`src/rtl/proc_ctrl_pkg.sv`:
```
// Shared types and constants for the instruction-sequencing controller.
package proc_ctrl_pkg;

  // Controller states; the encodings are visible on the debug ports.
  typedef enum logic [3:0] {
    ST_INIT    = 4'd0,
    ST_FETCH   = 4'd1,
    ST_DECODE  = 4'd2,
    ST_HALT    = 4'd3,
    ST_SUB     = 4'd4,
    ST_ADD     = 4'd5,
    ST_STORE   = 4'd6,
    ST_LD_WAIT = 4'd7,
    ST_LD_WR   = 4'd8,
    ST_NOOP    = 4'd9,
    ST_LDI     = 4'd10,
    ST_JMP     = 4'd11,
    ST_JZ      = 4'd12
  } state_e;

  // Opcodes carried in IR[15:12]; 9..15 are illegal.
  localparam logic [3:0] OP_NOOP  = 4'd0;
  localparam logic [3:0] OP_STORE = 4'd1;
  localparam logic [3:0] OP_LOAD  = 4'd2;
  localparam logic [3:0] OP_ADD   = 4'd3;
  localparam logic [3:0] OP_SUB   = 4'd4;
  localparam logic [3:0] OP_HALT  = 4'd5;
  localparam logic [3:0] OP_LDI   = 4'd6;
  localparam logic [3:0] OP_JMP   = 4'd7;
  localparam logic [3:0] OP_JZ    = 4'd8;

  // Register-file write-data select.
  localparam logic [1:0] RFS_ALU = 2'd0;
  localparam logic [1:0] RFS_MEM = 2'd1;
  localparam logic [1:0] RFS_IMM = 2'd2;

  // ALU function select.
  localparam logic [2:0] ALU_ADD = 3'd1;
  localparam logic [2:0] ALU_SUB = 3'd2;

endpackage

```
`src/rtl/ld_wait_cnt.sv`:
```
// Loadable down-counter timing the data-memory read wait of a load.
module ld_wait_cnt #(
  parameter int W = 1
) (
  input  logic         Clk_i,
  input  logic         Reset_i,
  input  logic         load_i,
  input  logic [W-1:0] load_val_i,
  input  logic         dec_i,
  output logic         done_o
);

  logic [W-1:0] cnt_q;

  // Load on entry to the wait, count down while waiting, hold at zero.
  always_ff @(posedge Clk_i or posedge Reset_i) begin
    // NOTE: sequential state uses non-blocking assignments so every register samples pre-edge values.
    if (Reset_i) begin
      cnt_q <= '0;
    end else if (load_i) begin
      cnt_q <= load_val_i;
    end else if (dec_i && (cnt_q != '0)) begin
      cnt_q <= cnt_q - 1'b1;
    end
  end

  assign done_o = (cnt_q == '0);

endmodule

```
`src/rtl/proc_ctrl_fsm.sv`:
```
// Instruction-sequencing controller: fetch, decode and per-opcode datapath control.
module proc_ctrl_fsm
  import proc_ctrl_pkg::*;
#(
  parameter int DADDR_W   = 8,
  parameter int RF_ADDR_W = 4,
  parameter int PC_W      = 8,
  parameter int RD_LAT    = 1
) (
  input  logic                 Clk_i,
  input  logic                 Reset_i,
  input  logic [15:0]          IR_i,
  input  logic                 RF_Ra_zero_i,
  input  logic                 Resume_i,
  output logic                 PC_clr_o,
  output logic                 PC_up_o,
  output logic                 PC_ld_o,
  output logic [PC_W-1:0]      PC_val_o,
  output logic                 IR_ld_o,
  output logic [DADDR_W-1:0]   D_addr_o,
  output logic                 D_wr_o,
  output logic [1:0]           RF_s_o,
  output logic [RF_ADDR_W-1:0] RF_Ra_addr_o,
  output logic [RF_ADDR_W-1:0] RF_Rb_addr_o,
  output logic [RF_ADDR_W-1:0] RF_W_Addr_o,
  output logic                 RF_W_en_o,
  output logic [2:0]           ALU_s0_o,
  output logic                 Halted_o,
  output logic                 Err_o,
  output logic [3:0]           CurrentState_o,
  output logic [3:0]           NextState_o
);

  localparam int CNT_W = $clog2(RD_LAT + 1);

  state_e     state_q, state_d;
  logic       err_q;
  logic       err_set;
  logic       cnt_load, cnt_dec, cnt_done;
  logic [3:0] opcode;

  assign opcode = IR_i[15:12];

  // Wait counter for the memory read latency; loaded so the wait lasts RD_LAT cycles.
  ld_wait_cnt #(.W(CNT_W)) u_ld_wait_cnt (
    .Clk_i      (Clk_i),
    .Reset_i    (Reset_i),
    .load_i     (cnt_load),
    .load_val_i (CNT_W'(RD_LAT - 1)),
    .dec_i      (cnt_dec),
    .done_o     (cnt_done)
  );

  // Next-state selection, wait-counter control and illegal-opcode detection.
  always_comb begin
    // NOTE: every signal assigned here gets a default first, so no path leaves it unassigned and no latch is inferred.
    state_d  = state_q;
    cnt_load = 1'b0;
    cnt_dec  = 1'b0;
    err_set  = 1'b0;
    case (state_q)
      ST_INIT:   state_d = ST_FETCH;
      ST_FETCH:  state_d = ST_DECODE;
      ST_DECODE: begin
        case (opcode)
          OP_NOOP:  state_d = ST_NOOP;
          OP_STORE: state_d = ST_STORE;
          OP_LOAD: begin
            state_d  = ST_LD_WAIT;
            cnt_load = 1'b1;
          end
          OP_ADD:   state_d = ST_ADD;
          OP_SUB:   state_d = ST_SUB;
          OP_HALT:  state_d = ST_HALT;
          OP_LDI:   state_d = ST_LDI;
          OP_JMP:   state_d = ST_JMP;
          OP_JZ:    state_d = ST_JZ;
          default: begin
            state_d = ST_HALT;
            err_set = 1'b1;
          end
        endcase
      end
      ST_HALT: begin
        if (Resume_i && !err_q) state_d = ST_FETCH;
      end
      ST_LD_WAIT: begin
        if (cnt_done) state_d = ST_LD_WR;
        else          cnt_dec = 1'b1;
      end
      ST_LD_WR, ST_ADD, ST_SUB, ST_STORE, ST_NOOP, ST_LDI, ST_JMP, ST_JZ:
        state_d = ST_FETCH;
      default:   state_d = ST_INIT;
    endcase
  end

  // State register and sticky error flag; only reset clears the error.
  always_ff @(posedge Clk_i or posedge Reset_i) begin
    if (Reset_i) begin
      state_q <= ST_INIT;
      err_q   <= 1'b0;
    end else begin
      state_q <= state_d;
      if (err_set) err_q <= 1'b1;
    end
  end

  // Moore datapath controls decoded from the current state and IR fields.
  always_comb begin
    PC_clr_o     = 1'b0;
    PC_up_o      = 1'b0;
    PC_ld_o      = 1'b0;
    PC_val_o     = '0;
    IR_ld_o      = 1'b0;
    D_addr_o     = '0;
    D_wr_o       = 1'b0;
    RF_s_o       = RFS_ALU;
    RF_Ra_addr_o = '0;
    RF_Rb_addr_o = '0;
    RF_W_Addr_o  = '0;
    RF_W_en_o    = 1'b0;
    ALU_s0_o     = '0;
    Halted_o     = 1'b0;
    case (state_q)
      ST_INIT:  PC_clr_o = 1'b1;
      ST_FETCH: begin
        IR_ld_o = 1'b1;
        PC_up_o = 1'b1;
      end
      ST_HALT:  Halted_o = 1'b1;
      ST_ADD, ST_SUB: begin
        RF_Ra_addr_o = IR_i[8 +: RF_ADDR_W];
        RF_Rb_addr_o = IR_i[4 +: RF_ADDR_W];
        RF_W_Addr_o  = IR_i[0 +: RF_ADDR_W];
        RF_W_en_o    = 1'b1;
        RF_s_o       = RFS_ALU;
        ALU_s0_o     = (state_q == ST_ADD) ? ALU_ADD : ALU_SUB;
      end
      ST_STORE: begin
        RF_Ra_addr_o = IR_i[8 +: RF_ADDR_W];
        D_addr_o     = IR_i[0 +: DADDR_W];
        D_wr_o       = 1'b1;
      end
      ST_LD_WAIT, ST_LD_WR: begin
        D_addr_o    = IR_i[4 +: DADDR_W];
        RF_s_o      = RFS_MEM;
        RF_W_Addr_o = IR_i[0 +: RF_ADDR_W];
        RF_W_en_o   = (state_q == ST_LD_WR);
      end
      ST_LDI: begin
        RF_s_o      = RFS_IMM;
        RF_W_Addr_o = IR_i[0 +: RF_ADDR_W];
        RF_W_en_o   = 1'b1;
      end
      ST_JMP: begin
        PC_ld_o  = 1'b1;
        PC_val_o = IR_i[0 +: PC_W];
      end
      ST_JZ: begin
        RF_Ra_addr_o = IR_i[8 +: RF_ADDR_W];
        PC_val_o     = IR_i[0 +: PC_W];
        PC_ld_o      = RF_Ra_zero_i;
      end
      default: ;
    endcase
  end

  assign Err_o          = err_q;
  assign CurrentState_o = state_q;
  assign NextState_o    = state_d;

endmodule

```
`config.mk`:
```
export PLATFORM = ihp-sg13g2
export DESIGN_NAME = proc_ctrl_fsm
export DESIGN_NICKNAME = d
export VERILOG_FILES = /design/src/rtl/proc_ctrl_pkg.sv /design/src/rtl/ld_wait_cnt.sv /design/src/rtl/proc_ctrl_fsm.sv
export SDC_FILE = /design/constraint.sdc
export NUM_CORES = 1
export LEC_CHECK = 0
export ABC_AREA = 1
export BUFFER_PORTS_ARGS = -buffer_cell sg13g2_buf_2
export CELL_PAD_IN_SITES_DETAIL_PLACEMENT = 1
export CELL_PAD_IN_SITES_GLOBAL_PLACEMENT = 1
export CORE_MARGIN = 20
export CORE_UTILIZATION = 29
export CTS_BUF_LIST = sg13g2_buf_8
export DETAILED_ROUTE_END_ITERATION = 7
export PLACE_DENSITY = 0.88
export SLEW_MARGIN = 20
export SYNTH_ARGS = -nofsm -noshare
export SYNTH_HDL_FRONTEND = slang
export SYNTH_SLANG_ARGS = --single-unit
```
`constraint.sdc`:
```
create_clock -name Clk_i -period 2.3 [get_ports Clk_i]
set_clock_uncertainty 0.1 [all_clocks]
set_input_delay 0.575 -clock Clk_i [delete_from_list [all_inputs] [get_ports Clk_i]]
set_output_delay 0.575 -clock Clk_i [all_outputs]
set_load 0.05 [all_outputs]
```
### Word-level counts from Yosys, hierarchy flattened

Cells that the tools add are included.

| cells by class | value |
|---|---|
| $add $sub $neg | 1 |
| equality and inequality tests | 20 |
| mux-type cells | 26 |
| reduce and logical (&&, ||, !) cells | 14 |

Operators by type and width:

| kind | count |
|---|---|
| $eq A4 B3 Y1 const B | 8 |
| $pmux W4 S8 | 1 |
| $eq A4 B4 Y1 const B | 6 |
| $mux W4 | 5 |
| $pmux W4 S5 | 1 |
| $reduce_or A9 Y1 | 2 |
| $eq A4 B2 Y1 const B | 4 |
| $pmux W8 S2 | 1 |
| $mux W1 | 12 |
| $eq A4 B1 Y1 const B | 2 |
| $logic_not A4 Y1 | 2 |
| $mux W8 | 1 |
| $reduce_or A2 Y1 | 3 |
| $reduce_or A5 Y1 | 1 |
| $mux W2 | 2 |
| $pmux W1 S2 | 2 |
| $pmux W2 S2 | 1 |
| $reduce_or A4 Y1 | 1 |
| $reduce_or A3 Y1 | 1 |
| $logic_and A1 B1 Y1 | 2 |
| $reduce_bool A2 Y1 | 1 |
| $logic_not A1 Y1 | 1 |
| $sub A1 B1 Y1 const B | 1 |

| storage, ports and cells | value |
|---|---|
| register bits after elaboration | 6 |
| input port bits | 20 |
| output and inout port bits | 49 |
| word-level logic and storage cells | 64 |

### Longest topological paths before layout

Gate-level depths: netlist of run 1.

| depth | value |
|---|---|
| depth after elaboration | 5 |
| mapped depth | 6 |
| mapped depth without buffers | 6 |

### Modules after synthesis

Synthesis of run 1 repeated with hierarchy kept, for this count alone.

| unflattened totals | value |
|---|---|
| cells, all modules | 149 |
| area, all modules | 1,389.8 µm² |

By module, submodules not included:

| module | times used | cells each | area each (µm²) | sequential area each (µm²) |
|---|---|---|---|---|
| proc_ctrl_fsm | 1 | 141 | 1,291.9 | 244.9 |
| ld_wait_cnt | 1 | 8 | 98.0 | 49.0 |

### Least setup slack after synthesis of run 1

Ideal clock, no wire load.

| timing | value |
|---|---|
| path type | flip-flop to output port |
| start point | register state_q[2], in the netlist CurrentState_o[2] |
| end point | output port PC_up_o |
| arrival time | 1.214 ns |
| required time | 1.625 ns |
| setup slack | 0.411 ns |
| stages on the path, launching flop included | 5 |
| path buffers | 1 |
| cell sequence | dfrbpq_1 > nor2_2 > nand2_1 > nor2_1 > buf_1 |

| on the way | value |
|---|---|
| word-level cells in the longest chain between the ends | 2 |

RTL lines:

| what | RTL line | RTL |
|---|---|---|
| start, declared | proc_ctrl_fsm.sv:36 | `state_e state_q, state_d;` |
| start signal, assigned | proc_ctrl_fsm.sv:103 | `state_q <= state_d;` |
| $eq A4 B1 Y1 | - |  |
| $mux W1 | - |  |
| end, declared | proc_ctrl_fsm.sv:16 | `output logic PC_up_o,` |

No other way between the ends.

### Worst setup path after layout of run 1

| timing | value |
|---|---|
| start point | input port IR_i[15] |
| end point | output port NextState_o[1] |

| on the way | value |
|---|---|
| word-level cells in the longest chain between the ends | 3 |
| elaborated cells on any way between the ends | 10 |
| those cells by class | 7 x eq/ne; 2 x mux; 1 x reduce/logical |

RTL lines:

| what | RTL line | RTL |
|---|---|---|
| start, declared | proc_ctrl_fsm.sv:12 | `input logic [15:0] IR_i,` |
| $eq A4 B4 Y1, or another cell as far along | proc_ctrl_fsm.sv:65 | `case (opcode)` |
| $pmux W4 S8 (*) | proc_ctrl_fsm.sv:65 |  |
| $pmux W4 S5 (*) | proc_ctrl_fsm.sv:61 | `case (state_q)` |
| end, declared | proc_ctrl_fsm.sv:31 | `output logic [3:0] NextState_o` |

Every way passes the cells marked *; elsewhere a longest branch is shown, timed or not.

==> results_tabular.tex, run 1 <==
\begin{tabular}{lr}
\hline
Metric & Value \\
\hline
\multicolumn{2}{l}{\textbf{Drt}} \\
Number of nets with antenna violations after routing & 0 \\
Metal3 routed WL & 2560 um \\
Number of optimization iterations in the first detailed-route pass & 3 \\
Routed length on Metal4 & 7 um \\
Via total after detailed routing & 1047 \\
Metal2 wire length & 2280 um \\
Routed length per instance & 23.3 um \\
Uppermost layer routed & Metal4 \\
First DRT Iteration DRCs & 76 \\
Detailed-route vias per instance & 5.03 \\
Routed wire length & 4850 um \\
Remaining routing DRC violations & 0 \\
\multicolumn{2}{l}{\textbf{CTS}} \\
TritonCTS clock tree & done \\
CTS root buf & sg13g2\_buf\_8 \\
Clock-pin slew on the worst setup and hold paths & 0.02 ns \\
Clock buffers created by TritonCTS & 3 \\
Clock latency at the later pin of the worst-skew pair & 0.12 ns \\
Buffers from clock root to sink, at most & 2 \\
Count of cells resized by post-cts repair & 0 \\
Post-CTS repair timing setup buffer count & 0 \\
\# hold bufs at CTS & 0 \\
\# clock sinks & 6 \\
Clock H-tree levels & 1 \\
\multicolumn{2}{l}{\textbf{Yosys}} \\
Cell area after synthesis & 1340 um2 \\
Number of warnings printed during yosys synthesis & 1 \\
Avg Inst Size Synth & 9.74 um2 \\
Area share of the largest cell type after synthesis & 21.9\% \\
Number of storage elements in the synthesis netlist & 6 \\
Cell accounting for the most synthesized area & sg13g2\_dfrbpq\_1 \\
Cells after synthesis & 138 \\
Ranking of synthesized cells by area & sg13g2\_dfrbpq\_1 22\%, sg13g2\_nor2\_1 18\%, sg13g2\_inv\_1 11\% \\
Synthesized netlist net count & 158 \\
Proportion of synthesized chip area in sequential cells & 21.9\% \\
Netlist cell types & 21 \\
\multicolumn{2}{l}{\textbf{Pwr}} \\
LEAKAGE & 132 nW \\
Switching power as a share of total power & 55.5\% \\
Clock share of power & 12.3\% \\
Combinational fraction of design power & 65.5\% \\
Total power density per cell area & 514 nW/um2 \\
Power Internal & 459 uW \\
Overall Power & 1.03 mW \\
Sequential fraction of design power & 22.2\% \\
IR drop worst, VDD & 7170 uV \\
Net Switching & 573 uW \\
\multicolumn{2}{l}{\textbf{Timing}} \\
Post-route minimum period & 1.93 ns \\
Max-fanout violation count & 0 \\
Setup total negative slack & 0 ns \\
Fin. Hold Viols & 0 \\
Setup violations, final & 0 \\
Hold Slack & 0.192 ns \\
Max Fclk & 0.519 GHz \\
Worst-margin pin slew & 0.194 ns \\
Headroom to the max-slew limit & 92.3\% \\
Unrepaired setup endpoints after global routing & false \\
Least setup slack across all paths after layout & 0.371 ns \\
Fraction of the cycle the final worst path needs & 83.8\% \\
Count of final max-slew check failures & 0 \\
\multicolumn{2}{l}{\textbf{Placement}} \\
DP HPWL & 4290 um \\
Setup Slack @ Placement & 0.387 ns \\
Number of I/O port buffers & 67 \\
Post-place instance area & 1940 um2 \\
Gpl congestion & 0.622 \\
Placed Instances & 205 \\
\multicolumn{2}{l}{\textbf{Die}} \\
Effective utilization at floorplan & 30.9\% \\
Chip height & 108 um \\
Die width & 108 um \\
Number of cell rows & 17 \\
Area of the placeable core & 4350 um2 \\
Number of well-tap cells placed & 0 \\
Number of ports placed on the die boundary & 69 \\
Die outline area & 11700 um2 \\
\multicolumn{2}{l}{\textbf{Worst setup path}} \\
Start-to-end type of the worst setup path & primary input to output pin \\
Worst EP required & 1.62 ns \\
Critical Path AT & 1.25 ns \\
End of the worst register-to-register path & CurrentState\_o[1] \\
Register-to-register path setup slack & 1.30 ns \\
Worst Path Max Fanout & 7 \\
Kind of launch point of the worst setup path & primary input \\
Worst R2R Path Depth & 6 \\
Reg-to-Reg Start & CurrentState\_o[1] \\
Crit end category & output pin \\
\multicolumn{2}{l}{\textbf{Min path}} \\
Worst min-delay path category & flop to flop \\
Capture endpoint of the worst hold path & Err\_o \\
Depth of the worst hold-timing path & 1 \\
Startpoint of the tightest hold check path & Err\_o \\
\multicolumn{2}{l}{\textbf{GRT}} \\
Number of antenna violations at the first check in global routing & 0 \\
Overflow left after global routing & 0 \\
Gr usage total & 5.68\% \\
Pin count of the biggest net entering global routing & 9 \\
Number of global-route vias before repair & 1052 \\
First-pass GRT wire length & 7320 um \\
\multicolumn{2}{l}{\textbf{Outcome}} \\
Result of the run & complete, no violations \\
\multicolumn{2}{l}{\textbf{Final layout}} \\
Leading cell types in the layout, fill and taps excluded & 67 x sg13g2\_buf\_2, 33 x sg13g2\_nor2\_1, 28 x sg13g2\_inv\_1 \\
Filler-free cell count of the finished design & 208 \\
Total inserted antenna cells & 0 \\
Design Area, Final & 2010 um2 \\
Area growth from synthesis to layout & 49.3\% \\
Core occupancy in the finished layout & 46.1\% \\
Fraction of layout cells with a size suffix above 1 & 39.9\% \\
Number of nets at the end of the flow & 230 \\
Leading cell type in the layout, fill and taps excluded & sg13g2\_buf\_2 \\
\multicolumn{2}{l}{\textbf{Job}} \\
Total of max-cap violations & 0 \\
\hline
\end{tabular}
[cell usage after synthesis]
| cell | number |
|---|---|
| sg13g2_nor2_1 | 33 |
| sg13g2_inv_4 | 1 |
| sg13g2_nor2b_1 | 1 |
| sg13g2_nor2_2 | 5 |
| sg13g2_nand2_1 | 20 |
| sg13g2_nor2b_2 | 1 |
| sg13g2_buf_8 | 1 |
| sg13g2_dfrbpq_1 | 6 |
| sg13g2_nand3_1 | 5 |
| sg13g2_o21ai_1 | 9 |
| sg13g2_a21oi_1 | 8 |
| sg13g2_nand2_2 | 3 |
| sg13g2_buf_1 | 2 |
| sg13g2_nor3_2 | 2 |
| sg13g2_nand2b_1 | 3 |
| sg13g2_and2_1 | 4 |
| sg13g2_nand4_1 | 1 |
| sg13g2_inv_1 | 28 |
| sg13g2_a21oi_2 | 1 |
| sg13g2_nor3_1 | 3 |
| sg13g2_tielo | 1 |
[power by group through the flow]
stage,clock (mW),sequential [mW],combinational [mW]
global route,0.131,0.233,0.728
CTS,0.128,0.229,0.684
finish,0.127,0.229,0.676
detailed placement,0,0.230,0.682
floorplan,0,0.269,0.441
global placement,0,0.229,0.677
[final cells by class]
type                       count  area [um2]
tie                            1        7.26
clock buffer                   3        70.8
fill                         374        2340
multi-input combinational     99         842
sequential                     6         294
timing repair buffer          70         630
inverter                      29         163
[flip-flops by register name (all words and copies together), names as in the netlist]
register / cells
u_ld_wait_cnt.cnt_q: 1
CurrentState_o: 4
Err_o: 1
[worst max-delay path, cell delays in order]
cell and delay, ns:
sg13g2_buf_2 0.09, sg13g2_nor3_1 0.14, sg13g2_nand2_1 0.09, sg13g2_nor2_1 0.10, sg13g2_nor2_1 0.06, sg13g2_nand2_1 0.05
sg13g2_buf_2 0.14
[worst max path at each step]
| stage | end | start | depth (start not counted) |
|---|---|---|---|
| 3_5_place_dp | NextState_o[1] | IR_i[15] | 7 |
| 4_1_cts | NextState_o[1] | IR_i[15] | 7 |
| 3_3_place_gp | NextState_o[3] | IR_i[14] | 6 |
| 6_report | NextState_o[1] | IR_i[15] | 7 |
| 5_1_grt | NextState_o[1] | IR_i[15] | 7 |
| 2_1_floorplan | PC_up_o | CurrentState_o[2] | 4 |
[per-layer routing]
metal   vias to the layer above  global-route usage, %
Metal5                        -                      0
Metal4                        0                      0
Metal3                        4                   10.5
Metal2                      478                   12.4
Metal1                      565                      -
[cells by family (layout without fill, tap and decap cells)]
family | Yosys count | count (layout) | share of synthesized area [%]
compound gates | 18 | 18 | 12.6
buf+inv | 32 | 102 | 15.0
flops | 6 | 6 | 21.9
other cells | 1 | 1 | 0.540
simple gates | 81 | 81 | 50.1
Power figures use the tool's default switching activity.
==> run 2, diff against run 1 <==
Settings changed: ABC_AREA 1 to 0, CORE_UTILIZATION 29 to 26, PLACE_DENSITY 0.88 to 0.79.
Clock period 2.3 ns to 1.6 ns, I/O delays scaled along.
==> run 2 against run 1 <==
Net effect: routed wire length increased by 17%; count of clock-buffer cells in the layout unchanged; combinational power up 55%; final cell count down 7.2%; area after synthesis is 4.5% higher; die area grew 10%; synthesized cell count decreased by 15%; hold slack improved by 0.014 ns.
==> results_tabular.tex, run 2 <==
\begin{tabular}{lr}
\hline
Metric & Value \\
\hline
\multicolumn{2}{l}{\textbf{Drt}} \\
Metal2 wire length & 3490 um (+54\%) \\
Routed length on Metal4 & 37 um (+430\%) \\
Routed length per instance & 29.3 um (+26\%) \\
Remaining routing DRC violations & 0 (unchanged) \\
First DRT Iteration DRCs & 71 (-6.6\%) \\
Number of nets with antenna violations after routing & 0 (unchanged) \\
Via total after detailed routing & 1053 (+0.57\%) \\
Detailed-route vias per instance & 5.46 (+8.4\%) \\
Routed wire length & 5660 um (+17\%) \\
Metal3 routed WL & 2130 um (-17\%) \\
Number of optimization iterations in the first detailed-route pass & 4 (+1) \\
Uppermost layer routed & Metal4 \\
\multicolumn{2}{l}{\textbf{CTS}} \\
\# clock sinks & 6 (unchanged) \\
CTS root buf & sg13g2\_buf\_8 \\
Buffers from clock root to sink, at most & 2 (unchanged) \\
TritonCTS clock tree & done \\
Clock latency at the later pin of the worst-skew pair & 0.12 ns (about the same) \\
Clock H-tree levels & 1 (unchanged) \\
Clock buffers created by TritonCTS & 3 (unchanged) \\
\# hold bufs at CTS & 0 (unchanged) \\
Clock-pin slew on the worst setup and hold paths & 0.02 ns (about the same) \\
\multicolumn{2}{l}{\textbf{Timing}} \\
Setup violations, final & 0 (unchanged) \\
Fin. Hold Viols & 0 (unchanged) \\
Post-route minimum period & 1.56 ns \\
Count of final max-slew check failures & 0 (unchanged) \\
Max-fanout violation count & 0 (unchanged) \\
Max Fclk & 0.640 GHz \\
Unrepaired setup endpoints after global routing & true \\
Worst-margin pin slew & 0.216 ns (+0.0221 ns) \\
Headroom to the max-slew limit & 91.4\% (-0.88 points) \\
Fraction of the cycle the final worst path needs & 97.7\% \\
\multicolumn{2}{l}{\textbf{Final layout}} \\
Leading cell types in the layout, fill and taps excluded & 60 x sg13g2\_buf\_2, 19 x sg13g2\_and2\_1, 15 x sg13g2\_nor2b\_1 \\
Area growth from synthesis to layout & 55.7\% \\
Design Area, Final & 2190 um2 (+9.0\%) \\
Fraction of layout cells with a size suffix above 1 & 51.8\% (+12 points) \\
Total inserted antenna cells & 0 (unchanged) \\
Max reg flops & 4 (unchanged) \\
Number of nets at the end of the flow & 215 (-6.5\%) \\
Leading cell type in the layout, fill and taps excluded & sg13g2\_buf\_2 \\
\multicolumn{2}{l}{\textbf{Die}} \\
Die width & 113 um (+5.0\%) \\
Number of ports placed on the die boundary & 69 (unchanged) \\
Effective utilization at floorplan & 28.3\% (-2.6 points) \\
Number of well-tap cells placed & 0 (unchanged) \\
Number of cell rows & 18 (+1) \\
Chip height & 113 um (+5.0\%) \\
Area of the placeable core & 4960 um2 (+14\%) \\
Die outline area & 12900 um2 (+10\%) \\
\multicolumn{2}{l}{\textbf{Yosys}} \\
Number of storage elements in the synthesis netlist & 6 (unchanged) \\
Count leader, synth & sg13g2\_and2\_1 \\
Netlist cell types & 28 (+33\%) \\
Ranking of synthesized cells by area & sg13g2\_dfrbpq\_1 21\%, sg13g2\_and2\_1 12\%, sg13g2\_nor2b\_1 11\% \\
Number of warnings printed during yosys synthesis & 1 (unchanged) \\
Cell area after synthesis & 1400 um2 (+4.5\%) \\
Avg Inst Size Synth & 12.0 um2 (+23\%) \\
Proportion of synthesized chip area in sequential cells & 20.9\% (-0.93 points) \\
Area share of the largest cell type after synthesis & 20.9\% (-0.93 points) \\
Cells after synthesis & 117 (-15\%) \\
Leading register cell type out of synthesis & sg13g2\_dfrbpq\_1 \\
Cell accounting for the most synthesized area & sg13g2\_dfrbpq\_1 \\
Most used standard cells in the synthesized netlist & 19 x sg13g2\_and2\_1, 17 x sg13g2\_nor2b\_1, 10 x sg13g2\_a21o\_1 \\
Synthesized netlist net count & 137 (-13\%) \\
\multicolumn{2}{l}{\textbf{GRT}} \\
Gr usage total & 5.63\% (-0.051 points) \\
Number of global-route vias before repair & 1049 (-0.29\%) \\
Number of antenna violations at the first check in global routing & 0 (unchanged) \\
First-pass GRT wire length & 7850 um (+7.3\%) \\
Pin count of the biggest net entering global routing & 9 (unchanged) \\
Overflow left after global routing & 0 (unchanged) \\
\multicolumn{2}{l}{\textbf{Placement}} \\
Number of I/O port buffers & 67 (unchanged) \\
Post-place instance area & 2000 um2 (+3.2\%) \\
Gpl congestion & 0.508 (-18\%) \\
DP HPWL & 4820 um (+12\%) \\
\multicolumn{2}{l}{\textbf{Worst setup path}} \\
End of the worst register-to-register path & CurrentState\_o[2] \\
Worst Path Max Fanout & 8 (+1) \\
Crit path top cell by count & sg13g2\_o21ai\_1 \\
Start-to-end type of the worst setup path & flop to output pin \\
Critical Path AT & 1.06 ns (-0.19 ns) \\
Worst R2R Path Depth & 5 (-1) \\
CP max stage delay & 0.22 ns (+0.08 ns) \\
Slowest stage cell, crit path & sg13g2\_dfrbpq\_2 \\
Kind of launch point of the worst setup path & flop \\
Register-to-register path setup slack & 0.51 ns (-0.79 ns) \\
Worst EP required & 1.10 ns (-0.52 ns) \\
Ordered list of cells on the worst path & nand2b\_2 -> nor3\_2 -> o21ai\_1 -> o21ai\_1 -> buf\_4 \\
Crit end category & output pin \\
Reg-to-Reg Start & CurrentState\_o[0] \\
\multicolumn{2}{l}{\textbf{Pwr}} \\
IR drop worst, VDD & 3160 uV (-56\%) \\
Power Internal & 750 uW (+63\%) \\
Overall Power & 1.55 mW (+50\%) \\
Total power density per cell area & 708 nW/um2 (+38\%) \\
Combinational fraction of design power & 68.0\% (+2.5 points) \\
LEAKAGE & 167 nW (+26\%) \\
Switching power as a share of total power & 51.6\% (-4.0 points) \\
Sequential fraction of design power & 20.4\% (-1.8 points) \\
Clock share of power & 11.6\% (-0.7 points) \\
Net Switching & 798 uW (+39\%) \\
\multicolumn{2}{l}{\textbf{Min path}} \\
Startpoint of the tightest hold check path & Err\_o \\
Depth of the worst hold-timing path & 1 (unchanged) \\
Worst min-delay path category & flop to flop \\
Capture endpoint of the worst hold path & Err\_o \\
\multicolumn{2}{l}{\textbf{Outcome}} \\
Result of the run & complete, no violations \\
\multicolumn{2}{l}{\textbf{Job}} \\
Total of max-cap violations & 0 (unchanged) \\
\hline
\end{tabular}
[run 2: cell count changes after synthesis, sizes merged, moves of 4 or more]
cell / change
inv: -23
buf: +4
nand2: -18
a21oi: -6
a22oi: +4
nor2: -29
and2: +16
nor2b: +15
a21o: +10
[run 2: cell type report]
class,count,area [um2]
clock buffer,3,70.8
fill,402,2780
sequential,6,301
multi-input combinational,97,1000
tie,1,7.26
timing repair buffer,80,769
inverter,6,34.5
[run 2: what timing repair did]
action / 4_1_cts / 5_1_grt
pin swaps: 0 / 3
setup endpoints to repair: 6 / 16
resized for setup: 1 / 19
setup buffers: 0 / 4
hold endpoints to repair: 0 / 0
[run 2: power groups by stage]
stage                     registers [mW]  logic, mW  clock network, mW
after floorplan                    0.350      0.718                  0
after global placement             0.311      0.957                  0
after detailed placement           0.313      0.984                  0
after CTS                          0.313      0.992              0.181
after global routing               0.320       1.12              0.190
final                              0.316       1.05              0.180
[run 2: critical path: cells and delay by family (launching register included)]
family | cells | cell delay (ns)
buffers and inverters | 1 | 0.17
DFF | 1 | 0.22
and+or+nand+nor | 2 | 0.33
AOI/OAI and AO/OA | 2 | 0.23
[run 2: metal layers]
layer	vias up	track usage (%)
Metal1	542	-
Metal2	498	16.5
Metal3	13	7.21
Metal4	0	0
Metal5	-	0
[run 2: how the worst max path moves through the flow]
stage	from	endpoint	slack (ns)	cells after the start
floorplan	CurrentState_o[0]	PC_up_o	0.01	4
finish	CurrentState_o[0]	NextState_o[2]	0.04	5
global placement	IR_i[14]	NextState_o[0]	0.05	6
CTS	CurrentState_o[2]	D_addr_o[2]	0.0005	6
global route	CurrentState_o[0]	NextState_o[2]	-0.04	5
detailed placement	IR_i[14]	NextState_o[0]	0.002	6
[run 2: logic make-up (layout without fill, tap and decap cells)]
family	after synthesis	count (layout)	share of synthesized area (%)
simple gates	72	72	48.1
compound gates	24	24	19.0
buf+inv	13	89	10.5
flops	6	6	20.9
other cells	1	1	0.517
xor+xnor	1	1	1.03
[run 2: through the flow]
stage	hold slack [ns]	std cells	TNS, ns	util [%]	setup slack, ns
floorplan	0.183	117	0	-	0.0147
global placement	0.188	186	0	40.2	0.0473
detailed placement	0.189	186	0	40.2	0.00185
CTS	0.209	189	0	41.7	0.000523
global route	0.221	193	-0.164	44.0	-0.0351
finish	0.206	193	0	44.0	0.0369
==> run 3, diff against run 2 <==
==> constraint.sdc (replaced) <==
create_clock -name Clk_i -period 1.6 [get_ports Clk_i]
set_clock_uncertainty 0.1 [all_clocks]
set_input_delay 0.32 -clock Clk_i [delete_from_list [all_inputs] [get_ports Clk_i]]
set_output_delay 0.32 -clock Clk_i [all_outputs]
set_load 0.05 [all_outputs]
==> run 3 against run 2 <==
Net effect: sequential share of layout area up 0.63 points; non-clock buffer count down 2; highest routed layer unchanged; critical path depth up 1; final cell count down 0.52%; die area unchanged; count of clock-buffer cells in the layout unchanged; critical path type unchanged; maximum frequency up 2.2%; critical endpoint is now NextState_o[3]; sequential power about the same.
==> results_tabular.tex, run 3 (same netlist as run 2, synthesis figures left out) <==
\begin{tabular}{lr}
\hline
Metric & Value \\
\hline
\multicolumn{2}{l}{\textbf{Outcome}} \\
Result of the run & complete, no violations \\
\multicolumn{2}{l}{\textbf{Worst setup path}} \\
Slowest stage cell, crit path & sg13g2\_dfrbpq\_2 \\
Ordered list of cells on the worst path & nand2b\_2 -> nor3\_2 -> buf\_1 -> nand2b\_1 -> o21ai\_1 -> buf\_2 \\
Reg-to-Reg Start & CurrentState\_o[0] \\
Worst EP required & 1.18 ns (+0.08 ns) \\
Worst Path Max Fanout & 8 (unchanged) \\
Worst R2R Path Depth & 5 (unchanged) \\
End of the worst register-to-register path & u\_ld\_wait\_cnt.cnt\_q \\
Register-to-register path setup slack & 0.48 ns (-0.03 ns) \\
Crit path from & CurrentState\_o[0] \\
Worst setup endpoint & NextState\_o[3] \\
Start-to-end type of the worst setup path & flop to output pin \\
CP max stage delay & 0.22 ns (about the same) \\
Crit end category & output pin \\
Critical Path AT & 1.11 ns (+0.05 ns) \\
Kind of launch point of the worst setup path & flop \\
\multicolumn{2}{l}{\textbf{Placement}} \\
Number of I/O port buffers & 67 (unchanged) \\
Gpl congestion & 0.494 (-2.6\%) \\
DP HPWL & 4670 um (-3.1\%) \\
Setup Slack @ Placement & 0.106 ns (+0.104 ns) \\
\multicolumn{2}{l}{\textbf{Drt}} \\
First DRT Iteration DRCs & 47 (-34\%) \\
Detailed-route vias per instance & 5.43 (-0.43\%) \\
Number of optimization iterations in the first detailed-route pass & 4 (unchanged) \\
Routed length per instance & 27.8 um (-5.2\%) \\
Via total after detailed routing & 1043 (-0.95\%) \\
Remaining routing DRC violations & 0 (unchanged) \\
Routed wire length & 5340 um (-5.6\%) \\
Number of nets with antenna violations after routing & 0 (unchanged) \\
\multicolumn{2}{l}{\textbf{CTS}} \\
Clock-pin slew on the worst setup and hold paths & 0.02 ns (about the same) \\
\# hold bufs at CTS & 0 (unchanged) \\
\# clock sinks & 6 (unchanged) \\
Clock buffers created by TritonCTS & 3 (unchanged) \\
TritonCTS clock tree & done \\
CTS root buf & sg13g2\_buf\_8 \\
Clock latency at the later pin of the worst-skew pair & 0.12 ns (about the same) \\
Buffers from clock root to sink, at most & 2 (unchanged) \\
Clock H-tree levels & 1 (unchanged) \\
\multicolumn{2}{l}{\textbf{Timing}} \\
Headroom to the max-slew limit & 91.9\% (+0.49 points) \\
Fraction of the cycle the final worst path needs & 95.6\% (-2.1 points) \\
Max-fanout violation count & 0 (unchanged) \\
Post-route minimum period & 1.53 ns (-0.0335 ns) \\
Worst-margin pin slew & 0.203 ns (-0.0124 ns) \\
Count of final max-slew check failures & 0 (unchanged) \\
Max Fclk & 0.654 GHz (+2.2\%) \\
Hold Slack & 0.207 ns (+0.00125 ns) \\
Setup violations, final & 0 (unchanged) \\
Least setup slack across all paths after layout & 0.0704 ns (+0.0335 ns) \\
Fin. Hold Viols & 0 (unchanged) \\
\multicolumn{2}{l}{\textbf{Pwr}} \\
Overall Power & 1.47 mW (-5.0\%) \\
LEAKAGE & 169 nW (+1.3\%) \\
IR drop worst, VDD & 5100 uV (+61\%) \\
Total power density per cell area & 708 nW/um2 (about the same) \\
\multicolumn{2}{l}{\textbf{Die}} \\
Area of the placeable core & 4960 um2 (unchanged) \\
Die width & 113 um (unchanged) \\
Number of cell rows & 18 (unchanged) \\
Number of well-tap cells placed & 0 (unchanged) \\
Number of ports placed on the die boundary & 69 (unchanged) \\
Effective utilization at floorplan & 28.3\% (unchanged) \\
Chip height & 113 um (unchanged) \\
Die outline area & 12900 um2 (unchanged) \\
\multicolumn{2}{l}{\textbf{GRT}} \\
First-pass GRT wire length & 7630 um (-2.8\%) \\
Number of global-route vias before repair & 1088 (+3.7\%) \\
Overflow left after global routing & 0 (unchanged) \\
Pin count of the biggest net entering global routing & 9 (unchanged) \\
Number of antenna violations at the first check in global routing & 0 (unchanged) \\
Gr usage total & 5.41\% (-0.22 points) \\
\multicolumn{2}{l}{\textbf{Final layout}} \\
Filler instances & 413 (+2.7\%) \\
Leading cell type in the layout, fill and taps excluded & sg13g2\_buf\_2 \\
Area growth from synthesis to layout & 47.9\% \\
Combined flip-flop and latch cell area & 299 um2 (-0.60\%) \\
Number of nets at the end of the flow & 213 (-0.93\%) \\
Leading cell types in the layout, fill and taps excluded & 67 x sg13g2\_buf\_2, 19 x sg13g2\_and2\_1, 15 x sg13g2\_nor2b\_1 \\
Max reg flops & 4 (unchanged) \\
Total inserted antenna cells & 0 (unchanged) \\
Multi-input gate area & 974 um2 (-2.9\%) \\
Fraction of layout cells with a size suffix above 1 & 43.2\% (-8.6 points) \\
\multicolumn{2}{l}{\textbf{Job}} \\
Total of max-cap violations & 0 (unchanged) \\
\multicolumn{2}{l}{\textbf{Min path}} \\
Worst min-delay path category & flop to flop \\
\hline
\end{tabular}
run 3: report_power, final:
part           switching [mW]  total [mW]  internal, mW
clock network          0.0457       0.185         0.139
logic                   0.672       0.971         0.298
registers              0.0522       0.315         0.263
total                   0.770        1.47         0.700
run 3: worst min-delay path by stage:
stage / endpoint / slack, ns / depth (start not counted) / from
floorplan: u_ld_wait_cnt.cnt_q / 0.18 / 1 / u_ld_wait_cnt.cnt_q
global placement: Err_o / 0.19 / 1 / Err_o
detailed placement: u_ld_wait_cnt.cnt_q / 0.22 / 1 / u_ld_wait_cnt.cnt_q
CTS: Err_o / 0.21 / 1 / Err_o
global route: Err_o / 0.22 / 1 / Err_o
finish: Err_o / 0.21 / 1 / Err_o
run 3: metal layers:
| metal | wire (um) | GRT usage [%] | part of all wire, % | vias to the layer above |
|---|---|---|---|---|
| Metal5 | 0 | 0 | 0 | - |
| Metal2 | 3190 | 14.9 | 60 | 493 |
| Metal3 | 2140 | 7.67 | 40 | 4 |
| Metal1 | - | - | - | 546 |
| Metal4 | 11 | 0 | 0.21 | 0 |
run 3: layout make-up:
type / count / share of cell area, %
flip-flops and latches: 6 / 14.4
repair buffers: 78 / 33.1
clock buffers: 3 / 3.41
clock inverters: 1 / 0.262
inverters: 6 / 1.57
tie cells: 1 / 0.349
multi-input cells: 97 / 46.9
run 3: through the flow:
step | setup TNS [ns] | utilization (%) | cell area, um2 | cells
after floorplan | -0.00472 | - | 1420 | 117
after detailed placement | 0 | 39.7 | 1970 | 185
final | 0 | 41.8 | 2080 | 192
after global routing | -0.0106 | 41.8 | 2080 | 192
after global placement | 0 | 39.7 | 1970 | 185
after CTS | 0 | 41.4 | 2050 | 190
run 3: what timing repair did:
action | 4_1_cts | 5_1_grt
pin swaps | 1 | 1
setup buffers | 1 | 2
endpoints found under the setup margin | 4 | 8
endpoints found under the hold margin | 0 | 0
resized for setup | 1 | 3
cloned | 0 | 0
run 3: critical path: cells and delay by family, from the launching register on:
| family | cells | cell delay, ns |
|---|---|---|
| compound gates | 1 | 0.06 |
| buf+inv | 2 | 0.30 |
| flops | 1 | 0.22 |
| simple gates | 3 | 0.41 |
